<file path="src/rtl/data_mem_lsu_pkg.sv">
// data_mem_lsu_pkg: funct3 codes, LSU FSM states and helpers shared by the load/store unit
package data_mem_lsu_pkg;

    localparam logic [2:0] F3_LB  = 3'b000;
    localparam logic [2:0] F3_LH  = 3'b001;
    localparam logic [2:0] F3_LW  = 3'b010;
    localparam logic [2:0] F3_LBU = 3'b100;
    localparam logic [2:0] F3_LHU = 3'b101;
    localparam logic [2:0] F3_SB  = 3'b000;
    localparam logic [2:0] F3_SH  = 3'b001;
    localparam logic [2:0] F3_SW  = 3'b010;

    typedef enum logic [2:0] {S_IDLE, S_RD0, S_WR0, S_RD1, S_WR1, S_RESP} lsu_state_t;

    // Bits needed to hold value; clogb2(RAM_DEPTH-1) gives the word-index width
    function automatic int clogb2(input int value);
        int bits = 0;
        for (int v = value; v > 0; v = v >> 1) bits++;
        return bits;
    endfunction

    function automatic logic lsu_legal(input logic we, input logic [2:0] f3);
        return we ? (f3 == F3_SB || f3 == F3_SH || f3 == F3_SW)
                  : (f3 == F3_LB || f3 == F3_LH || f3 == F3_LW || f3 == F3_LBU || f3 == F3_LHU);
    endfunction

    // Access touches bytes in the next word as well
    function automatic logic lsu_span(input logic [2:0] f3, input logic [1:0] off);
        return (f3[1:0] == 2'b01 && off == 2'd3) || (f3[1:0] == 2'b10 && off != 2'd0);
    endfunction

endpackage

</file>
<file path="src/rtl/lsu_lane_align.sv">
// lsu_lane_align: store byte-lane merge for one word half, load byte assembly and extension
module lsu_lane_align
    import data_mem_lsu_pkg::*;
(
    input  logic [2:0]  i_funct3,
    input  logic [1:0]  i_off,
    input  logic        i_half,
    input  logic [31:0] i_wdata,
    input  logic [31:0] i_old,
    input  logic [31:0] i_word0,
    input  logic [31:0] i_word1,
    output logic [31:0] o_merge,
    output logic [31:0] o_load
);
    logic [7:0]  w_lanes8;
    logic [63:0] w_wide;
    logic [3:0]  w_lanes;
    logic [31:0] w_bmask;
    logic [31:0] w_shdata;
    logic [31:0] w_win;

    // Store: place size mask and data in a two-word window, then take the half being written
    always_comb begin
        w_lanes8 = {4'b0000, (i_funct3[1:0] == F3_SB[1:0]) ? 4'b0001 : (i_funct3[1:0] == F3_SH[1:0]) ? 4'b0011 : 4'b1111} << i_off;
        w_wide   = {32'd0, i_wdata} << {i_off, 3'b000};
        w_lanes  = i_half ? w_lanes8[7:4] : w_lanes8[3:0];
        w_shdata = i_half ? w_wide[63:32] : w_wide[31:0];
        w_bmask  = {{8{w_lanes[3]}}, {8{w_lanes[2]}}, {8{w_lanes[1]}}, {8{w_lanes[0]}}};
        o_merge  = (i_old & ~w_bmask) | (w_shdata & w_bmask);
    end

    // Load: window starting at the addressed byte, extended by size and signedness
    always_comb begin
        w_win  = 32'({i_word1, i_word0} >> {i_off, 3'b000});
        o_load = (i_funct3[1:0] == F3_LB[1:0]) ? {{24{~i_funct3[2] & w_win[7]}}, w_win[7:0]}
               : (i_funct3[1:0] == F3_LH[1:0]) ? {{16{~i_funct3[2] & w_win[15]}}, w_win[15:0]} : w_win;
    end

endmodule

</file>
<file path="src/rtl/data_mem_lsu.sv">
// data_mem_lsu: multi-cycle byte/half/word load-store unit over a word RAM; LSU_MISALIGNED_EN builds word-spanning accesses
module data_mem_lsu
    import data_mem_lsu_pkg::*;
#(
    parameter int RAM_DEPTH = 512,
    localparam int AW = clogb2(RAM_DEPTH - 1)
) (
    input  logic          clk,
    input  logic          reset_i,
    input  logic          req_i,
    input  logic          we_i,
    input  logic [2:0]    funct3_i,
    input  logic [31:0]   addr_i,
    input  logic [31:0]   wdata_i,
    output logic          ready_o,
    output logic          done_o,
    output logic [31:0]   rdata_o,
    output logic          err_o,
    output logic [AW-1:0] ram_address_o,
    output logic [31:0]   ram_data_o,
    output logic          ram_we_o,
    input  logic [31:0]   ram_data_i
);
    lsu_state_t    r_state, w_next;
    logic          r_we, r_err;
    logic [2:0]    r_f3;
    logic [1:0]    r_off;
    logic [AW-1:0] r_idx;
    logic [31:0]   r_wdata, r_w0, r_rdata;
    logic          w_acc_err, w_half;
    logic [31:0]   w_old, w_word0, w_word1, w_merge, w_load;
    logic          w_unused;
`ifdef LSU_MISALIGNED_EN
    logic [31:0]   r_w1;
    logic          w_span;
    logic [AW-1:0] w_idx1;
`endif

    assign w_unused = ^addr_i[31:AW+2];
    assign w_word0  = (r_state == S_RD0) ? ram_data_i : r_w0;
`ifdef LSU_MISALIGNED_EN
    assign w_span   = lsu_span(r_f3, r_off);
    assign w_idx1   = (r_idx == AW'(RAM_DEPTH - 1)) ? '0 : r_idx + AW'(1);
    assign w_half   = r_state == S_WR1;
    assign w_old    = w_half ? r_w1 : r_w0;
    assign w_word1  = (r_state == S_RD1) ? ram_data_i : r_w1;
`else
    assign w_half   = 1'b0;
    assign w_old    = r_w0;
    assign w_word1  = '0;
`endif

    lsu_lane_align u_align (
        .i_funct3 (r_f3),
        .i_off    (r_off),
        .i_half   (w_half),
        .i_wdata  (r_wdata),
        .i_old    (w_old),
        .i_word0  (w_word0),
        .i_word1  (w_word1),
        .o_merge  (w_merge),
        .o_load   (w_load)
    );

    // Next state; without split support a spanning access is rejected at accept
    always_comb begin
`ifdef LSU_MISALIGNED_EN
        w_acc_err = !lsu_legal(we_i, funct3_i);
`else
        w_acc_err = !lsu_legal(we_i, funct3_i) || lsu_span(funct3_i, addr_i[1:0]);
`endif
        w_next = r_state;
        case (r_state)
            S_IDLE:  if (req_i) w_next = w_acc_err ? S_RESP : (we_i && funct3_i == F3_SW && addr_i[1:0] == 2'd0) ? S_WR0 : S_RD0;
`ifdef LSU_MISALIGNED_EN
            S_RD0:   w_next = r_we ? S_WR0 : w_span ? S_RD1 : S_RESP;
            S_WR0:   w_next = w_span ? S_RD1 : S_RESP;
            S_RD1:   w_next = r_we ? S_WR1 : S_RESP;
            S_WR1:   w_next = S_RESP;
`else
            S_RD0:   w_next = r_we ? S_WR0 : S_RESP;
            S_WR0:   w_next = S_RESP;
`endif
            S_RESP:  w_next = S_IDLE;
            default: w_next = S_IDLE;
        endcase
    end

    // Handshake and RAM port decode; a write is suppressed in the reset cycle itself
    always_comb begin
        ready_o    = r_state == S_IDLE;
        done_o     = r_state == S_RESP;
        err_o      = done_o && r_err;
        rdata_o    = r_rdata;
        ram_we_o   = !reset_i && (r_state == S_WR0 || r_state == S_WR1);
        ram_data_o = (r_state == S_WR0 || r_state == S_WR1) ? w_merge : '0;
`ifdef LSU_MISALIGNED_EN
        ram_address_o = (r_state == S_RD0 || r_state == S_WR0) ? r_idx : (r_state == S_RD1 || r_state == S_WR1) ? w_idx1 : '0;
`else
        ram_address_o = (r_state == S_RD0 || r_state == S_WR0) ? r_idx : '0;
`endif
    end

    // Request latch, read-word capture and result register loaded on entry to RESP
    always_ff @(posedge clk) begin
        if (reset_i) begin
            r_state <= S_IDLE;
            r_we    <= 1'b0;
            r_err   <= 1'b0;
            r_f3    <= '0;
            r_off   <= '0;
            r_idx   <= '0;
            r_wdata <= '0;
            r_w0    <= '0;
            r_rdata <= '0;
`ifdef LSU_MISALIGNED_EN
            r_w1    <= '0;
`endif
        end else begin
            r_state <= w_next;
            if (ready_o && req_i) begin
                r_we    <= we_i;
                r_err   <= w_acc_err;
                r_f3    <= funct3_i;
                r_off   <= addr_i[1:0];
                r_idx   <= addr_i[AW+1:2];
                r_wdata <= wdata_i;
            end
            if (r_state == S_RD0) r_w0 <= ram_data_i;
`ifdef LSU_MISALIGNED_EN
            if (r_state == S_RD1) r_w1 <= ram_data_i;
`endif
            if (w_next == S_RESP) r_rdata <= (r_state == S_IDLE || r_we) ? '0 : w_load;
        end
    end

endmodule

</file>
<file path="config.mk">
export PLATFORM = asap7
export DESIGN_NAME = data_mem_lsu
export DESIGN_NICKNAME = d
export VERILOG_FILES = /design/src/rtl/data_mem_lsu_pkg.sv /design/src/rtl/lsu_lane_align.sv /design/src/rtl/data_mem_lsu.sv
export SDC_FILE = /design/constraint.sdc
export NUM_CORES = 1
export LEC_CHECK = 0
export ABC_CLOCK_PERIOD_IN_PS = 320
export BUFFER_PORTS_ARGS = -buffer_cell BUFx2_ASAP7_75t_R
export CORE_MARGIN = 2.5
export CORE_UTILIZATION = 45
export CORNER = BC
export CTS_CLUSTER_DIAMETER = 50
export DETAILED_ROUTE_END_ITERATION = 8
export PLACE_DENSITY = 0.69
export SLEW_MARGIN = 20
export SYNTH_ARGS = -nofsm -noshare
export SYNTH_HDL_FRONTEND = slang
export SYNTH_SLANG_ARGS = --single-unit
</file>
<file path="constraint.sdc">
# times in ps, capacitances in fF
create_clock -name clk -period 320 [get_ports clk]
set_input_delay 64 -clock clk [delete_from_list [all_inputs] [get_ports clk]]
set_output_delay 64 -clock clk [all_outputs]
set_load 1 [all_outputs]
</file>
==> results of run 1 <==
[layer usage]
layer	wire length [um]	up-vias	track usage [%]
M3	1283	589	14.97
M4	385	110	4.603
M2	1105	4535	18.33
M7	0	-	0
M1	-	3242	-
M6	0	0	0
M5	133	0	2.949
[cells in the mapped netlist, drive strengths merged]
master,instances
OA211,138
DFFHQN,115
INV,93
NAND2,88
BUF,77
AND2,43
OR2,42
AO21,40
AND3,32
OR4,30
OA21,29
NOR2,27
OAI22,20
OR3,20
AOI21,17
AOI221,10
OA22,10
OAI21,10
AO221,6
AND4,2
AO22,1
AOI22,1
OA222,1
XOR2,1
[kinds of logic after synthesis]
kind of cell,count (synthesis),synth area share (%)
simple gates,284,24.89
compound gates,283,32.44
buf+inv,170,9.997
flops,115,32.52
xor+xnor,1,0.1555
[power by group through the flow]
stage                     combinational, W  sequential (W)  clock [W]
after floorplan                   0.000649        0.000710          0
after global placement            0.000737        0.000725          0
after detailed placement          0.000740        0.000724          0
after CTS                         0.000747        0.000709   0.000902
after global routing              0.000784        0.000712   0.000924
final                             0.000752        0.000709   0.000900
[worst max path at each step]
stage | startpoint | endpoint | slack, ps
after CTS | r_off[0] | ram_data_o[26] | 0.2
after floorplan | r_off[0] | ram_data_o[19] | 61
after detailed placement | r_state[0] | rdata_o[23] | 41
after global routing | r_off[0] | ram_data_o[30] | -5
final | r_off[0] | ram_data_o[30] | 2
after global placement | r_off[1] | ram_data_o[22] | 42
[sequential cells by signal, summed over array words and instances, names as in the netlist]
signal,cells
r_w0,32
r_state,3
r_f3,3
r_idx,9
r_wdata,32
r_off,2
r_err,1
rdata_o,32
r_we,1
[cell type report]
| type | count | area, um2 | share of cell area (%) |
|---|---|---|---|
| Clock buffer | 29 | 7.071 | 5.829 |
| Multi-Input combinational cell | 568 | 59.47 | 49.03 |
| Tap cell | 110 | 3.208 | 2.644 |
| Inverter | 93 | 4.126 | 3.401 |
| Sequential cell | 115 | 33.59 | 27.69 |
| Timing Repair Buffer | 177 | 13.56 | 11.18 |
| Clock inverter | 3 | 0.2770 | 0.2284 |
[what timing repair did]
action,CTS,global route
endpoints found under the setup margin,31,31
pin swaps,1,0
setup buffers,2,1
cloned,0,0
resized for setup,7,9
[metrics by stage]
step                total power, W  setup slack [ps]  std cells  area [um2]  hold WS (ps)
finish                    0.002362             2.077       1095       121.3         18.33
global route              0.002420            -5.187       1095       121.3         15.86
detailed placement        0.001464             41.25       1060       113.3         35.55
CTS                       0.002357            0.2162       1094       121.0         16.07
floorplan                 0.001359             60.58        853       103.1         34.39
global placement          0.001461             42.44       1060       113.3         35.26
==> impl_metrics.toml, run 1 <==
[global_route]
grtUsageTotal_pct = 8.305
grt-ovfl-total = 0
grt_pass1_wl_um = 4260
grt_start_max_net_pins = 50
grt_pass1_vias = 7416

[power_and_ir_drop]
ir_worst_vdd_v = 0.005816
sw_frac_of_total_pct = 30.42
power.static_leakage_nw = 81.01
power.switching_w = 0.0007184
p_per_area_nw_per_um2 = 19470
p_clk_share_pct = 38.1
p_comb_share_pct = 31.9
seq_power_share_pct = 30.0
p_int_w = 0.001643

[die]
ios = 180
die_h_um = 20.14
die_width_um = 20.14
core_um2 = 223.7
initial_core_util_pct = 46.09
die_area_um2 = 405.5
num_rows = 55

[layout]
final_cell_mix = "BUFx2 (156), OA211x2 (138), DFFHQNx1 (111)"
layout-drive-gt1-share_pct = 49.85
area_growth_pct = 17.65
fill_cells = 1261
final_common_cell = "BUFx2"
layout.nets = 1075
final_util_pct = 54.22
n_antenna_cell = 0

[clocking]
clk_pin_slew_worst_paths_ps = 11
cts_tree = "done"
clk_latency_ps = 62
cts-htree-levels = 4
cts.sinks = 115
clockBufferDepth = 2
cts_hold_buffers = 0
cts_root_buf = "BUFx4"
cts_buffers = 17

[synthesis]
synth_warnings = 1
yosysSeqAreaShare_pct = 32.52
syn_avg_cell_area_um2 = 0.1209
yosysUniqueCellTypes = 30
syn_area_um2 = 103.1
synthTopCellsByArea = "DFFHQNx1 (33%), OA211x2 (16%), NAND2x1 (7.1%), BUFx2 (4.2%), INVx1 (3.9%)"
synth_top_area_share_pct = 32.52
synth_largest_area_cell = "DFFHQNx1"
syn-num-nets = 956
syn_inst = 853
ys_seq_elements = 115

[drt]
totalWireLength_um = 2907
drt_iter0_markers = 383
viasPerCell = 7.741
firstDrtPassIters = 4
drc = 0
antenna_left = 0
routedWlPerCell_um = 2.655
via_count = 8476

[worst_setup_path]
crit_chain = "BUFx10, AND2x2, AO21x1, INVx1, AO221x1, AND3x1, BUFx2"
cp.arrival_ps = 254
cpMaxStageDelayCell = "DFFHQNx2"
required_ps = 256
path_buf_inv = 3
max_stage_delay_ps = 58
rr_worst_depth = 6
cp.depth = 7
crit_family = "flip-flops"
timing.rr.end = "rdata_o[25]"
worstPathMaxFanout = 39
r2r-start = "r_state[0]"
cp-start-kind = "flip-flop"
critPathKind = "flip-flop to output pin"
cp-end-kind = "output pin"
reg2reg_slack_ps = 36

[timing]
setup_viol = 0
maxSlewHeadroom_pct = 55.07
clock_skew_ps = 2.918
finalCriticalPeriod_ps = 317.9
rsz0062_at_grt = "yes"
slew_viol_final = 0
hold_viol = 0
fmax_mhz = 3145
fin_crit_sh_pct = 99.35
worst_pin_slew_ps = 143.8
tns_ps = 0

[place]
port_buffers = 158
gp_congestion = 0.5803
dp_hpwl_um = 2193

[flow_run]
cap_violations = 0

[hold_path]
holdPathStages = 2
holdCritStartpoint = "reset_i"
whs_endpoint = "r_state[0]"
hold_path.class = "primary input to flip-flop"

[status]
outcome = "completed"
(Power assumes the default switching activity.)
==> run 2: changes to the inputs <==
--- a/config.mk
+++ b/config.mk
@@ -13,4 +13,5 @@
 export CTS_CLUSTER_DIAMETER = 50
 export DETAILED_ROUTE_END_ITERATION = 8
+export MAX_ROUTING_LAYER = M5
 export PLACE_DENSITY = 0.69
 export SLEW_MARGIN = 20
==> constraint.sdc (replaced) <==
# times in ps, capacitances in fF
create_clock -name clk -period 320 [get_ports clk]
set_input_delay 48 -clock clk [delete_from_list [all_inputs] [get_ports clk]]
set_output_delay 48 -clock clk [all_outputs]
set_load 1 [all_outputs]
==> impl_metrics.toml, run 2 (synthesis results as in run 1) <==
[status]
outcome = "completed"

[layout]
layout.nets = 1079
area_growth_pct = 17.60
final_common_cell = "BUFx2"
layout-drive-gt1-share_pct = 49.44
fill_cells = 1238
final_cell_mix = "BUFx2 (158), OA211x2 (138), DFFHQNx1 (113)"
final_util_pct = 54.20
n_antenna_cell = 0

[drt]
firstDrtPassIters = 6
drt_iter0_markers = 298
routedWlPerCell_um = 2.613
drc = 0
totalWireLength_um = 2872
via_count = 8395
antenna_left = 0
viasPerCell = 7.639

[timing]
setup_viol = 0
worst_hold_slack_ps = 3.985
maxSlewHeadroom_pct = 56.64
fin_crit_sh_pct = 97.64
tns_ps = 0
clock_skew_ps = 4.526
fmax_mhz = 3200
worst_pin_slew_ps = 138.7
hold_viol = 0
rsz0062_at_grt = "no"
finalCriticalPeriod_ps = 312.5
slew_viol_final = 0

[die]
core_um2 = 223.7
die_area_um2 = 405.5
die_width_um = 20.14
initial_core_util_pct = 46.09
ios = 180
num_rows = 55
die_h_um = 20.14

[power_and_ir_drop]
p_per_area_nw_per_um2 = 19360
ir_worst_vdd_v = 0.005381
power.static_leakage_nw = 80.80
p_total_w = 0.002348

[clocking]
cts_root_buf = "BUFx4"
clk_pin_slew_worst_paths_ps = 12
clockBufferDepth = 2
cts_tree = "done"
cts_buffers = 17
cts.sinks = 115
clk_latency_ps = 62
cts-htree-levels = 4

[place]
gp_congestion = 0.6186
dp_hpwl_um = 2172
port_buffers = 158

[worst_setup_path]
max_stage_delay_ps = 52
worstPathMaxFanout = 14
crit_family = "buffers and inverters"
cp.arrival_ps = 264
cpMaxStageDelayCell = "DFFHQNx2"
cp-start-kind = "flip-flop"
critPathKind = "flip-flop to output pin"
path_buf_inv = 3
required_ps = 272
cp-end-kind = "output pin"
crit_chain = "BUFx3, NAND2x1, OAI21x1, INVx1, OR3x1, OA211x2, BUFx2"

[global_route]
grtUsageTotal_pct = 10.77
grt-ovfl-total = 0
grt_pass1_wl_um = 4247
grt_pass1_vias = 7300
grt_start_max_net_pins = 81

[flow_run]
cap_violations = 0

[hold_path]
hold_path.class = "primary input to flip-flop"
[run 2: worst paths after layout]
path               startpoint              to  slack, ps  cells after the start
setup / recovery     r_off[0]  ram_data_o[23]          8                      7
hold / removal      addr_i[9]        r_idx[7]          4                      2
setup reg to reg   r_state[1]     rdata_o[25]         48                      6
hold reg to reg   rdata_o[13]     rdata_o[13]         36                      1
[run 2: power breakdown]
| part | switching (W) | internal [W] | total [W] |
|---|---|---|---|
| combinational | 0.000398 | 0.000356 | 0.000754 |
| sequential | 0.0000603 | 0.000647 | 0.000708 |
| clock | 0.000258 | 0.000628 | 0.000886 |
| total | 0.000716 | 0.00163 | 0.00235 |
[run 2: what timing repair did]
action,in CTS,in global routing
endpoints found under the setup margin,15,18
gates cloned,0,0
hold buffers,0,0
hold endpoints to repair,0,0
setup buffers,2,3
pin swaps,1,0
gates resized for setup,1,4
[run 2: area by class of cell]
cell class / instances / area (um2) / area share (%)
multi-input cells: 568 / 59.40 / 48.98
flip-flops and latches: 115 / 33.56 / 27.68
repair buffers: 181 / 13.73 / 11.33
clock buffers: 28 / 6.926 / 5.711
inverters: 93 / 4.112 / 3.391
well taps: 110 / 3.208 / 2.645
clock inverters: 4 / 0.3208 / 0.2645
[run 2: per-layer routing]
metal	global-route usage (%)	routed length, um	share of wire, %
M7	-	0	0
M6	-	0	0
M5	2.540	116	4.0
M4	4.242	402	14
M3	14.63	1250	44
M2	19.22	1103	38
[run 2: per-stage QoR]
stage,setup slack [ps],area [um2],cells
finish,7.539,121.3,1099
global route,0.03483,121.3,1099
CTS,1.765,120.9,1096
detailed placement,40.01,113.4,1062
global placement,41.26,113.4,1062
floorplan,76.58,103.1,853
